===== src/rtl/fp_pkg.sv =====
// Shared FP result types and helpers for the rounding stage.
// Holds the operand/result layouts and the round-robin pick used by the arbiter.
package fp_pkg;

  localparam int EXP_W     = 8;
  localparam int FRAC_W    = 23;
  localparam int MANT_IN_W = 26;
  localparam logic [EXP_W-1:0] EXP_MAX = 8'hFF;

  typedef struct packed {
    logic                 sign;
    logic [EXP_W-1:0]     exp;
    logic [MANT_IN_W-1:0] mantis;
    logic                 operator;
    logic                 loss;
  } unround_t;

  typedef struct packed {
    logic              sign;
    logic [EXP_W-1:0]  exp;
    logic [FRAC_W-1:0] frac;
    logic              ovf;
  } rounded_t;

  typedef struct packed {
    logic       found;
    logic [1:0] idx;
  } pick_t;

  // First valid requester scanning ptr, ptr+1, ... modulo n (n is 2..4).
  function automatic pick_t rr_pick(input logic [3:0] valid, input int unsigned ptr,
                                    input int unsigned n);
    pick_t       p;
    int unsigned cand;
    p = '0;
    for (int unsigned k = 0; k < 4; k++) begin
      cand = (ptr + k) % n;
      if (!p.found && valid[cand[1:0]]) begin
        p.found = 1'b1;
        p.idx   = cand[1:0];
      end
    end
    return p;
  endfunction

endpackage


===== src/rtl/fp_round_arbiter_round.sv =====
// Combinational round-to-nearest-even unit for one unrounded FP operand.
// A non-zero input exponent keeps the fraction below the hidden bit; zero exponent drops bit 0.
module fp_round_arbiter_round
  import fp_pkg::*;
(
  input  logic                 sign,
  input  logic [EXP_W-1:0]     exp,
  input  logic [MANT_IN_W-1:0] mantis,
  input  logic                 operator,
  input  logic                 loss,
  output logic                 res_sign,
  output logic [EXP_W-1:0]     res_exp,
  output logic [FRAC_W-1:0]    res_frac,
  output logic                 res_ovf
);

  logic [1:0]  round_bits_s;
  logic        sticky_s;
  logic        round_up_s;
  logic [24:0] sum_s;

  // Sticky comes from the alignment loss when present (add path rounds up, sub path does not).
  always_comb begin
    round_bits_s = mantis[1:0];
    sticky_s     = loss ? !operator : mantis[2];
    round_up_s   = (round_bits_s == 2'b11) | ((round_bits_s == 2'b10) & sticky_s);
    sum_s        = {1'b0, mantis[25:2]} + {24'd0, round_up_s};
    res_sign     = sign;
    res_exp      = exp + {7'd0, sum_s[24]};
    res_frac     = (exp != 8'h00) ? sum_s[22:0] : sum_s[23:1];
    res_ovf      = (res_exp == EXP_MAX);
  end

endmodule


===== src/rtl/fp_round_arbiter.sv =====
// Round-robin arbiter sharing one rounding unit between NREQ normalize stages.
// The granted operand is rounded and captured, with its source tag, in a single output register.
module fp_round_arbiter
  import fp_pkg::*;
#(
  parameter int NREQ = 2,
  parameter int IDW  = 1
) (
  input  logic                      clk,
  input  logic                      rst_n,
  input  logic [NREQ-1:0]           req_valid,
  output logic [NREQ-1:0]           req_ready,
  input  logic [NREQ-1:0]           req_sign,
  input  logic [EXP_W*NREQ-1:0]     req_exp,
  input  logic [MANT_IN_W*NREQ-1:0] req_mantis,
  input  logic [NREQ-1:0]           req_operator,
  input  logic [NREQ-1:0]           req_loss,
  output logic                      res_valid,
  input  logic                      res_ready,
  output logic                      res_sign,
  output logic [EXP_W-1:0]          res_exp,
  output logic [FRAC_W-1:0]         res_mantis,
  output logic                      res_ovf,
  output logic [IDW-1:0]            res_src,
  output logic                      busy
);

  unround_t        op_s [NREQ];
  unround_t        sel_s;
  pick_t           pick_s;
  rounded_t        rnd_s;
  logic [3:0]      valid_pad_s;
  logic [NREQ-1:0] grant_s;
  logic [IDW-1:0]  grant_idx_s;
  logic [IDW-1:0]  next_ptr_s;
  logic            can_accept_s;
  logic            accept_s;

  logic [IDW-1:0]  ptr_r;
  logic            res_valid_r;
  rounded_t        res_r;
  logic [IDW-1:0]  res_src_r;

  // Unpack the flat requester buses into per-requester operands.
  always_comb begin
    for (int i = 0; i < NREQ; i++) begin
      op_s[i].sign     = req_sign[i];
      op_s[i].exp      = req_exp[EXP_W*i +: EXP_W];
      op_s[i].mantis   = req_mantis[MANT_IN_W*i +: MANT_IN_W];
      op_s[i].operator = req_operator[i];
      op_s[i].loss     = req_loss[i];
    end
  end

  // Grant selection and handshake; the register frees up in the same cycle it drains.
  always_comb begin
    valid_pad_s             = 4'b0000;
    valid_pad_s[NREQ-1:0]   = req_valid;
    pick_s                  = rr_pick(valid_pad_s, 32'(ptr_r), NREQ);
    grant_idx_s             = IDW'(pick_s.idx);
    grant_s                 = '0;
    if (pick_s.found) begin
      grant_s[grant_idx_s] = 1'b1;
    end else begin
      grant_s = '0;
    end
    can_accept_s = !res_valid_r | res_ready;
    req_ready    = grant_s & {NREQ{can_accept_s & rst_n}};
    accept_s     = pick_s.found & can_accept_s;
    next_ptr_s   = (grant_idx_s == IDW'(NREQ - 1)) ? '0 : grant_idx_s + IDW'(1);
    sel_s        = op_s[grant_idx_s];
  end

  fp_round_arbiter_round u_round (
    .sign     (sel_s.sign),
    .exp      (sel_s.exp),
    .mantis   (sel_s.mantis),
    .operator (sel_s.operator),
    .loss     (sel_s.loss),
    .res_sign (rnd_s.sign),
    .res_exp  (rnd_s.exp),
    .res_frac (rnd_s.frac),
    .res_ovf  (rnd_s.ovf)
  );

  // Result register and round-robin pointer; data holds when the register drains empty.
  always_ff @(posedge clk or negedge rst_n) begin
    if (!rst_n) begin
      ptr_r       <= '0;
      res_valid_r <= 1'b0;
      res_r       <= '0;
      res_src_r   <= '0;
    end else if (accept_s) begin
      ptr_r       <= next_ptr_s;
      res_valid_r <= 1'b1;
      res_r       <= rnd_s;
      res_src_r   <= grant_idx_s;
    end else begin
      res_valid_r <= res_valid_r & !res_ready;
    end
  end

  assign res_valid  = res_valid_r;
  assign res_sign   = res_r.sign;
  assign res_exp    = res_r.exp;
  assign res_mantis = res_r.frac;
  assign res_ovf    = res_r.ovf;
  assign res_src    = res_src_r;
  assign busy       = res_valid_r | (|req_valid);

endmodule


===== config.mk =====
export PLATFORM = asap7
export DESIGN_NAME = fp_round_arbiter
export DESIGN_NICKNAME = d
export VERILOG_FILES = /design/src/rtl/fp_pkg.sv /design/src/rtl/fp_round_arbiter_round.sv /design/src/rtl/fp_round_arbiter.sv
export SDC_FILE = /design/constraint.sdc
export NUM_CORES = 1
export LEC_CHECK = 0
export BUFFER_PORTS_ARGS = -buffer_cell BUFx2_ASAP7_75t_R
export CORE_UTILIZATION = 38
export CORNER = WC
export CTS_CLUSTER_DIAMETER = 40
export DETAILED_ROUTE_END_ITERATION = 12
export PLACE_DENSITY = 0.68
export SYNTH_ARGS = -nofsm -noshare
export SYNTH_HDL_FRONTEND = slang
export SYNTH_HIERARCHICAL = 1
export SYNTH_MINIMUM_KEEP_SIZE = 0
export SYNTH_SLANG_ARGS = --single-unit

===== constraint.sdc =====
# times in ps, capacitances in fF
create_clock -name clk -period 920 [get_ports clk]
set_input_delay 138 -clock clk [delete_from_list [all_inputs] [get_ports clk]]
set_output_delay 138 -clock clk [all_outputs]
set_load 3 [all_outputs]

==> results.sh, run 1 <==
export IMPL_outcome="completed"
export IMPL_fillers=733
export IMPL_dp_slack_ps=79.0
export IMPL_ctsHoldBuffers=0
export IMPL_arrival_ps=844
export IMPL_wl_m4_um=96
export IMPL_finClkSkew_ps=5.79
export IMPL_grt_max_degree=67
export IMPL_rr_startpoint="ptr_r"
export IMPL_cpLargestDelayFamily="simple AND/OR/NAND/NOR gates"
export IMPL_min_period_ps=791
export IMPL_htreeDepth=2
export IMPL_power_density_nw_per_um2=2220
export IMPL_timing_final_ws_setup_ps=129
export IMPL_yosysSeqAreaShare=0.269
export IMPL_whs_path_depth=3
export IMPL_fmax_mhz=1260
export IMPL_drtPass1Iterations=4
export IMPL_clock_sinks=36
export IMPL_dieArea_um2=184
export IMPL_diodes=0
export IMPL_r2r_cells=11
export IMPL_cts_buffers_inserted=5
export IMPL_rows=42
export IMPL_seqCellArea_um2=13.6
export IMPL_cap_violations=0
export IMPL_final_layout_size_suffix_gt1_frac=0.410
export IMPL_fin_crit_sh=0.859
export IMPL_cts_resized=0
export IMPL_power_total_mw=0.135
export IMPL_first_iter_violations=145
export IMPL_fin_cells=647
export IMPL_holdCritStartpoint="res_ready"
export IMPL_synth_cells=438
export IMPL_cp_max_fo=21
export IMPL_hold_viol_final=0
export IMPL_core_area_um2=130
export IMPL_initial_utilization=0.389
export IMPL_cp_start_kind="flip-flop"
export IMPL_grt_first_pass_wirelength_mm=1.88
export IMPL_grt_util_all_layers=0.0787
export IMPL_critPathKind="flip-flop to flip-flop"
export IMPL_first_global_vias=4077
export IMPL_io_pins=117
export IMPL_synth_seq_cells=36
export IMPL_dr_total_vias=4301
export IMPL_gp_congestion=0.531
export IMPL_end_kind="flip-flop"
export IMPL_clk_pin_slew_worst_paths_ps=35
export IMPL_routed_wl_mm=1.18
export IMPL_worstHoldEndpoint="ptr_r"
export IMPL_fin_util=0.468
export IMPL_vdd_drop_max_uv=616
export IMPL_placed_cells=639
export IMPL_hpwl_um=922
export IMPL_ys_warn_count=33
export IMPL_area_growth_pct=20.3
export IMPL_ant_nets=0
export IMPL_synth_avg_cell_area_um2=0.116
export IMPL_power_leakage_nw=604
export IMPL_wl_per_cell_um=1.82
export IMPL_multi_input_area_um2=31.6
export IMPL_maxSlewHeadroom=0.185
export IMPL_crit_chain="NAND2x2, BUFx3, AND3x1, AO21x1, AND4x1, AND4x2, AND4x2, AND5x2, XNOR2x2, OAI21x1, OA21x2"
export IMPL_path_buf_inv=1
export IMPL_cts_tree="done"
export IMPL_cpMostUsedCell="AND4x2"
export IMPL_syn_area_um2=50.7
export IMPL_nNetsFinal=641
export IMPL_wl_m2_um=450
export IMPL_final_max_slew_viol_count=0
export IMPL_crit_required_ps=973
export IMPL_postCtsSetupRepairBufs=0
export IMPL_ys_types=31
export IMPL_wl_m3_um=559
export IMPL_clockBufferDepth=2
export IMPL_tns_ps=0
export IMPL_fp_dieH_um=13.5
export IMPL_tightest_slew_ps=261
export IMPL_grt_ovfl_total=0
export IMPL_cts_root_buf="BUFx4"
export IMPL_grt_setup_unrepaired="no"
export IMPL_die_x_um=13.5
export IMPL_setup_viol=0
export IMPL_vias_per_cell=6.65
export IMPL_r2r_end="res_mantis[21]"
export IMPL_insertion_delay_ps=81
export IMPL_slowest_delay_ps=116
export IMPL_drc=0
export IMPL_r2r_setup_slack_ps=129
export IMPL_port_buffers=116
export IMPL_worst_path_max_delay_cell="DFFASRHQNx1"
export IMPL_min_path_type="input port to flip-flop"
==> kinds of logic (layout without fill, tap and decap cells) <==
logic type                after synthesis  in the layout  share of synthesized area
AOI/OAI and AO/OA                     119            119                      0.233
xor gates and xnor gates               15             15                     0.0475
buffers and inverters                  83            173                      0.107
DFF                                    36             36                      0.269
other                                   1             36                   0.000863
and+or+nand+nor                       184            184                      0.342
==> sequential cells by signal, indices dropped and copies added, names as in the netlist <==
signal,cells
res_valid,1
res_sign,1
res_mantis,23
ptr_r,1
res_exp,8
res_ovf,1
res_src,1
==> worst max path at each step <==
stage                 start             end  slack, ps  depth (start not counted)
3_3_place_gp   req_valid[0]  res_mantis[21]         91                         12
4_1_cts               ptr_r  res_mantis[21]        139                         11
6_report              ptr_r  res_mantis[21]        129                         11
5_1_grt               ptr_r  res_mantis[21]        113                         11
2_1_floorplan  req_valid[1]  res_mantis[22]        183                         13
3_5_place_dp   req_valid[0]  res_mantis[21]         79                         12
==> cell type report <==
type,instances,area share
Multi-Input combinational cell,318,0.518
Sequential cell,36,0.224
Timing Repair Buffer,123,0.148
Tap cell,84,0.0402
Inverter,42,0.0301
Tie cell,36,0.0258
Clock buffer,7,0.0129
Clock inverter,1,0.00120
==> per-stage QoR <==
stage	hold slack (ps)	instance area, µm²
floorplan	96.7	52.2
global placement	103	60.1
detailed placement	104	60.1
CTS	102	61.0
global route	102	61.0
finish	100	61.0
==> power breakdown <==
group | internal (mW) | switching (mW)
sequential | 0.0405 | 0.00483
clock | 0.0124 | 0.0125
combinational | 0.0313 | 0.0333
total | 0.0842 | 0.0507
==> worst reg2reg max path, stage delays in order, from the launching register on <==
cell,delay (ps)
DFFASRHQNx1,116
NAND2x2,73
BUFx3,85
AND3x1,49
AO21x1,52
AND4x1,66
AND4x2,69
AND4x2,66
AND5x2,72
XNOR2x2,60
OAI21x1,17
OA21x2,38
==> synth_stat cells (all sizes together) <==
master	instances	area [µm²]
OR2	7	0.612
OAI22	2	0.292
DFFASRHQN	36	13.6
AO32	1	0.117
BUF	41	3.59
INV	42	1.84
XOR2	7	1.12
OR4	2	0.204
AND4	13	1.39
AO21	53	4.67
AND3	57	5.10
OAI21	8	0.933
AND2	13	1.14
OR3	30	2.62
NAND2	46	4.08
XNOR2	8	1.28
OA211	13	1.52
NAND3	3	0.481
NOR2	5	0.437
AND5	8	1.28
OA21	42	4.29
TIEHI	1	0.0437
==> per-layer routing <==
| layer | track usage | part of all wire |
|---|---|---|
| M2 | 0.173 | 0.38 |
| M3 | 0.156 | 0.47 |
| M4 | 0.0261 | 0.081 |
| M5 | 0.0300 | 0.060 |
| M6 | 0 | 0 |
| M7 | 0 | 0 |
==> placed cells by master (no fill, tap or decap), drive strengths merged, types with 2 or more instances in the layout <==
cell	count
AND2	13
AND3	57
OAI21	8
OR4	2
AO21	53
XOR2	7
XNOR2	8
AND5	8
NOR2	5
AND4	13
INV	43
NAND3	3
OAI22	2
OR3	30
TIEHI	36
NAND2	46
OA211	13
BUF	130
DFFASRHQN	36
OR2	7
OA21	42
No activity file was read; power rests on OpenSTA's default activity.
==> inputs of run 2 (changes only) <==
--- a/config.mk
+++ b/config.mk
@@ -5,12 +5,13 @@
 export SDC_FILE = /design/constraint.sdc
 export NUM_CORES = 1
 export LEC_CHECK = 0
+export ABC_AREA = 1
 export BUFFER_PORTS_ARGS = -buffer_cell BUFx2_ASAP7_75t_R
 export CORE_UTILIZATION = 38
 export CORNER = WC
 export CTS_CLUSTER_DIAMETER = 40
 export DETAILED_ROUTE_END_ITERATION = 12
-export PLACE_DENSITY = 0.68
+export PLACE_DENSITY = 0.66
 export SYNTH_ARGS = -nofsm -noshare
 export SYNTH_HDL_FRONTEND = slang
 export SYNTH_HIERARCHICAL = 1
==> run 2 against run 1 <==
Worst hold slack got worse by 30 ps. Cell area increased by 22%. Combinational power increased by 16%. Routed wire length increased by 13%. Via count increased by 9.5%. Die area increased by 20%. Critical endpoint is now res_mantis[22].
==> results.sh, run 2 <==
export IMPL_min_period_ps=766
export IMPL_initial_utilization=0.386
export IMPL_fillers=886
export IMPL_cts_buffers_inserted=5
export IMPL_die_x_um=14.8
export IMPL_syn_area_um2=62.4
export IMPL_cts_resized=0
export IMPL_dr_total_vias=4709
export IMPL_fp_dieH_um=14.8
export IMPL_ctsHoldBuffers=0
export IMPL_io_pins=117
export IMPL_cpMostUsedCell="AOI21x1"
export IMPL_placed_cells=752
export IMPL_diodes=0
export IMPL_grt_max_degree=41
export IMPL_setup_viol=0
export IMPL_synth_cells=529
export IMPL_synth_simple_area_share=0.324
export IMPL_fin_cells=759
export IMPL_cts_root_buf="BUFx4"
export IMPL_drc=0
export IMPL_power_total_mw=0.139
export IMPL_synth_compound_area_frac=0.291
export IMPL_tns_ps=0
export IMPL_ant_nets=0
export IMPL_arrival_ps=809
export IMPL_ys_types=30
export IMPL_hpwl_mm=1.14
export IMPL_ys_warn_count=33
export IMPL_layout_commonest_cell="BUFx2"
export IMPL_wl_m3_um=590
export IMPL_first_iter_violations=30
export IMPL_gp_congestion=0.551
export IMPL_dp_slack_ps=92.5
export IMPL_crit_chain="NAND2x2, BUFx5, NAND3x1, NAND2x1, INVx1, AOI21x1, AOI21x1, NAND3x2, NOR3x2, NAND3x1, NOR2x1, NAND2x1, AOI21x1, AOI21x1, INVx1, OAI21x1"
export IMPL_rows=47
export IMPL_synth_xor_area_frac=0.0462
export IMPL_postCtsSetupRepairBufs=0
export IMPL_area_growth_pct=18.7
export IMPL_wl_m2_um=571
export IMPL_maxSlewHeadroom=0.177
export IMPL_core_area_um2=162
export IMPL_grt_ovfl_total=0
export IMPL_grt_first_pass_wirelength_mm=2.19
export IMPL_hold_viol_final=0
export IMPL_slowest_delay_ps=109
export IMPL_grt_util_all_layers=0.0770
export IMPL_first_global_vias=4546
export IMPL_yosysSeqAreaShare=0.219
export IMPL_vias_per_cell=6.20
export IMPL_fin_util=0.458
export IMPL_critPathKind="flip-flop to flip-flop"
export IMPL_fin_crit_sh=0.832
export IMPL_dieArea_um2=220
export IMPL_vdd_drop_max_uv=578
export IMPL_yosys_area_top_type="OAI21x1"
export IMPL_grt_setup_unrepaired="no"
export IMPL_synthTopCellsByArea="OAI21x1, DFFASRHQNx1, NAND3x1"
export IMPL_worst_path_max_delay_cell="DFFASRHQNx1"
export IMPL_clk_pin_slew_worst_paths_ps=32
export IMPL_final_cell_mix="BUFx2, OAI21x1, INVx1"
export IMPL_outcome="completed"
export IMPL_synth_adder_area_share=0
export IMPL_final_max_slew_viol_count=0
export IMPL_largest_reg_flops=23
export IMPL_synth_avg_cell_area_um2=0.118
export IMPL_synthArstFlopShare=1.00
export IMPL_htreeDepth=2
export IMPL_nNetsFinal=744
export IMPL_routed_wl_mm=1.33
export IMPL_cts_tree="done"
export IMPL_synth_top_cell_area_share=0.220
export IMPL_cp_start_kind="flip-flop"
export IMPL_synth_comb_area_leader="simple AND/OR/NAND/NOR gates"
export IMPL_clockBufferDepth=2
export IMPL_wl_per_cell_um=1.75
export IMPL_min_path_type="input port to asynchronous set/reset pin"
export IMPL_synth_ff_type="DFFASRHQNx1"
export IMPL_highest_layer="M5"
export IMPL_path_buf_inv=3
export IMPL_clock_sinks=36
export IMPL_crit_required_ps=963
export IMPL_port_buffers=116
export IMPL_synth_most_common_cell="OAI21x1"
export IMPL_tightest_slew_ps=263
export IMPL_wl_m4_um=126
export IMPL_timing_final_ws_setup_ps=154
export IMPL_power_density_nw_per_um2=1880
export IMPL_cp_max_fo=40
export IMPL_power_leakage_nw=634
export IMPL_final_layout_size_suffix_gt1_frac=0.277
export IMPL_drtPass1Iterations=3
export IMPL_fmax_mhz=1310
export IMPL_end_kind="flip-flop"
export IMPL_yosys_top_cells_count="OAI21x1, INVx1, NAND2x1"
export IMPL_finClkSkew_ps=3.86
export IMPL_cap_violations=0
export IMPL_synth_seq_cells=36
export IMPL_cpLargestDelayFamily="simple AND/OR/NAND/NOR gates"
export IMPL_insertion_delay_ps=79
run 2: cell types whose count changed after synthesis, sizes merged, moves of 9 or more:
cell	change
OAI21	+110
INV	+62
NAND3	+43
AND3	-42
OA21	-40
AO21	-37
OR3	-26
NOR2	+21
AOI21	+20
NAND2	+17
OA211	-13
AND4	-9
run 2: stage by stage:
| step | hold WS [ps] | cell area, µm² |
|---|---|---|
| after floorplan | 109 | 64.0 |
| after global placement | 94.7 | 73.2 |
| after detailed placement | 95.6 | 73.2 |
| after CTS | 70.0 | 74.1 |
| after global routing | 68.5 | 74.1 |
| final | 69.7 | 74.1 |
run 2: kinds of logic (layout without fill, tap and decap cells):
kind of cell | Yosys count | after routing
other | 1 | 36
DFF | 36 | 36
buffers and inverters | 137 | 238
xor gates and xnor gates | 18 | 18
and+or+nand+nor | 178 | 178
AOI/OAI and AO/OA | 159 | 159
run 2: area by class of cell:
type                       count  area (µm²)  area share
tie                           36        1.57      0.0212
inverter                     104        4.67      0.0630
multi-input combinational    355        41.3       0.557
tap                           94        2.74      0.0370
timing repair buffer         127        9.33       0.126
sequential                    36        13.6       0.184
clock buffer                   7       0.860      0.0116
run 2: path summary, 6_finish.rpt:
| path | end | slack, ps | startpoint | cells after the start |
|---|---|---|---|---|
| setup / recovery | res_mantis[22] | 154 | ptr_r | 16 |
| hold reg to reg | res_mantis[6] | 94 | res_mantis[6] | 3 |
| setup reg to reg | res_mantis[22] | 154 | ptr_r | 16 |
| hold / removal | res_mantis[4] | 70 | rst_n | 1 |
| min in group clk | res_mantis[6] | 94 | res_mantis[6] | 3 |
| max in group asynchronous | res_mantis[22] | 707 | rst_n | 2 |
run 2: per-layer routing:
layer,vias to the layer above,global-route usage
M3,242,0.140
M2,2506,0.193
M5,0,0.0186
M6,0,0
M4,39,0.0263
M7,-,0
M1,1922,-
run 2: power by group:
group          leakage (nW)  total (mW)  internal [mW]  switching, mW
Combinational           536      0.0757         0.0276         0.0476
Clock                  14.9      0.0248         0.0134         0.0114
Sequential             83.2      0.0388         0.0370        0.00178
Total                   634       0.139         0.0779         0.0608
==> inputs of run 3 (changes only) <==
--- a/config.mk
+++ b/config.mk
@@ -5,13 +5,13 @@
 export SDC_FILE = /design/constraint.sdc
 export NUM_CORES = 1
 export LEC_CHECK = 0
-export ABC_AREA = 1
+export ABC_AREA = 0
 export BUFFER_PORTS_ARGS = -buffer_cell BUFx2_ASAP7_75t_R
 export CORE_UTILIZATION = 38
 export CORNER = WC
 export CTS_CLUSTER_DIAMETER = 40
 export DETAILED_ROUTE_END_ITERATION = 12
-export PLACE_DENSITY = 0.66
+export PLACE_DENSITY = 0.7
 export SYNTH_ARGS = -nofsm -noshare
 export SYNTH_HDL_FRONTEND = slang
 export SYNTH_HIERARCHICAL = 1
==> constraint.sdc (replaced) <==
# times in ps, capacitances in fF
create_clock -name clk -period 688 [get_ports clk]
set_input_delay 103.2 -clock clk [delete_from_list [all_inputs] [get_ports clk]]
set_output_delay 103.2 -clock clk [all_outputs]
set_load 3 [all_outputs]
==> run 3 against run 2 <==
Sequential power is 56% higher. Highest routed layer unchanged. Die area decreased by 16%. Sequential cell count unchanged. Largest cell class unchanged.
==> results.sh, run 3 (same netlist as run 1, synthesis figures left out) <==
export IMPL_highest_layer="M5"
export IMPL_worst_path_max_delay_cell="DFFASRHQNx1"
export IMPL_placed_cells=676
export IMPL_htreeDepth=2
export IMPL_wl_m2_um=465
export IMPL_path_buf_inv=1
export IMPL_grt_max_degree=34
export IMPL_gp_congestion=0.529
export IMPL_fin_crit_sh=0.964
export IMPL_first_global_vias=4204
export IMPL_cp_max_fo=25
export IMPL_grt_setup_unrepaired="no"
export IMPL_nNetsFinal=682
export IMPL_cp_start_kind="flip-flop"
export IMPL_cpMostUsedCell="AND4x2"
export IMPL_diodes=0
export IMPL_ant_nets=0
export IMPL_timing_final_ws_setup_ps=24.5
export IMPL_hold_slack_ps=9.62
export IMPL_slowest_delay_ps=111
export IMPL_drc=0
export IMPL_tns_ps=0
export IMPL_setup_viol=0
export IMPL_tightest_slew_ps=236
export IMPL_vdd_drop_max_uv=745
export IMPL_cts_buffers_inserted=5
export IMPL_maxSlewHeadroom=0.261
export IMPL_wl_m3_um=549
export IMPL_area_growth_pct=27.1
export IMPL_port_buffers=116
export IMPL_min_path_type="input port to asynchronous set/reset pin"
export IMPL_insertion_delay_ps=82
export IMPL_crit_chain="NAND2x2, BUFx6f, AND3x1, AO21x2, AND4x1, AND4x2, AND4x2, AND5x2, XNOR2x2, OAI21x1, OA21x2"
export IMPL_routed_wl_mm=1.21
export IMPL_fin_util=0.494
export IMPL_die_x_um=13.5
export IMPL_cpLargestDelayFamily="simple AND/OR/NAND/NOR gates"
export IMPL_hold_viol_final=0
export IMPL_core_area_um2=130
export IMPL_fin_cells=688
export IMPL_power_leakage_nw=661
export IMPL_wl_m4_um=121
export IMPL_io_pins=117
export IMPL_cts_tree="done"
export IMPL_final_max_slew_viol_count=0
export IMPL_finClkSkew_ps=5.59
export IMPL_final_layout_size_suffix_gt1_frac=0.454
export IMPL_vias_per_cell=6.58
export IMPL_hpwl_mm=1.00
export IMPL_largest_reg_flops=23
export IMPL_cts_root_buf="BUFx4"
export IMPL_critPathKind="flip-flop to flip-flop"
export IMPL_grt_util_all_layers=0.0799
export IMPL_cap_violations=0
export IMPL_initial_utilization=0.389
export IMPL_ctsHoldBuffers=0
export IMPL_end_kind="flip-flop"
export IMPL_first_iter_violations=76
export IMPL_fp_dieH_um=13.5
export IMPL_power_density_nw_per_um2=2980
export IMPL_arrival_ps=718
export IMPL_clockBufferDepth=2
export IMPL_grt_first_pass_wirelength_mm=1.91
export IMPL_grt_ovfl_total=0
export IMPL_clk_pin_slew_worst_paths_ps=36
export IMPL_crit_required_ps=742
export IMPL_layout_commonest_cell="BUFx2"
export IMPL_fillers=767
export IMPL_final_cell_mix="BUFx2, AND3x1, AO21x1"
export IMPL_cts_resized=0
export IMPL_fmax_mhz=1510
export IMPL_min_period_ps=664
export IMPL_drtPass1Iterations=4
export IMPL_outcome="completed"
export IMPL_dr_total_vias=4529
export IMPL_dieArea_um2=184
export IMPL_clock_sinks=36
export IMPL_wl_per_cell_um=1.75
export IMPL_postCtsSetupRepairBufs=0
export IMPL_rows=42
export IMPL_dp_slack_ps=0.214
==> run 3: cell types whose count changed in the layout (fill, tap and decap cells not counted), sizes merged, moves of 37 or more <==
cell | previous run | this run
AND3 | 15 | 57
AO21 | 16 | 53
BUF | 134 | 171
INV | 104 | 43
NAND3 | 46 | 3
OA21 | 2 | 42
OAI21 | 118 | 8
==> run 3: layer usage <==
metal,vias up,global-route usage
M3,296,0.152
M5,0,0.0312
M2,2360,0.181
M7,-,0
M4,70,0.0287
M6,0,0
M1,1803,-
==> run 3: power by group <==
part / switching, mW / internal (mW) / total, mW
combinational: 0.0462 / 0.0469 / 0.0936
sequential: 0.00636 / 0.0542 / 0.0606
clock: 0.0172 / 0.0205 / 0.0377
total: 0.0698 / 0.122 / 0.192
==> run 3: final cells by class <==
| class | count | area [µm²] | area share |
|---|---|---|---|
| clock inverter | 1 | 0.102 | 0.00158 |
| clock buffer | 7 | 0.919 | 0.0143 |
| tie | 36 | 1.57 | 0.0244 |
| inverter | 42 | 1.84 | 0.0285 |
| timing repair buffer | 164 | 12.3 | 0.191 |
| multi-input combinational | 318 | 31.6 | 0.490 |
| tap | 84 | 2.45 | 0.0380 |
| sequential | 36 | 13.6 | 0.212 |
==> run 3: worst paths after layout <==
check                                from             end  slack [ps]  cells after the start
max in group asynchronous           rst_n  res_mantis[21]         524                      2
setup reg to reg                    ptr_r  res_mantis[21]          24                     11
hold reg to reg            res_mantis[18]  res_mantis[18]         102                      2
setup / recovery                    ptr_r  res_mantis[21]          24                     11
min in group clk                res_ready         res_src          67                      3
hold / removal                      rst_n       res_valid          10                      1
==> run 3: worst register-to-register path: stages (launching register included) <==
cell         delay (ps)
DFFASRHQNx1         111
NAND2x2              42
BUFx6f               48
AND3x1               44
AO21x2               27
AND4x1               50
AND4x2               66
AND4x2               64
AND5x2               71
XNOR2x2              60
OAI21x1              17
OA21x2               36
==> run 3: metrics by stage <==
| step | power, mW | area, µm² |
|---|---|---|
| final | 0.192 | 64.4 |
| after global routing | 0.199 | 64.4 |
| after CTS | 0.192 | 64.1 |
| after detailed placement | 0.155 | 63.1 |
| after global placement | 0.154 | 63.1 |
| after floorplan | 0.132 | 52.3 |
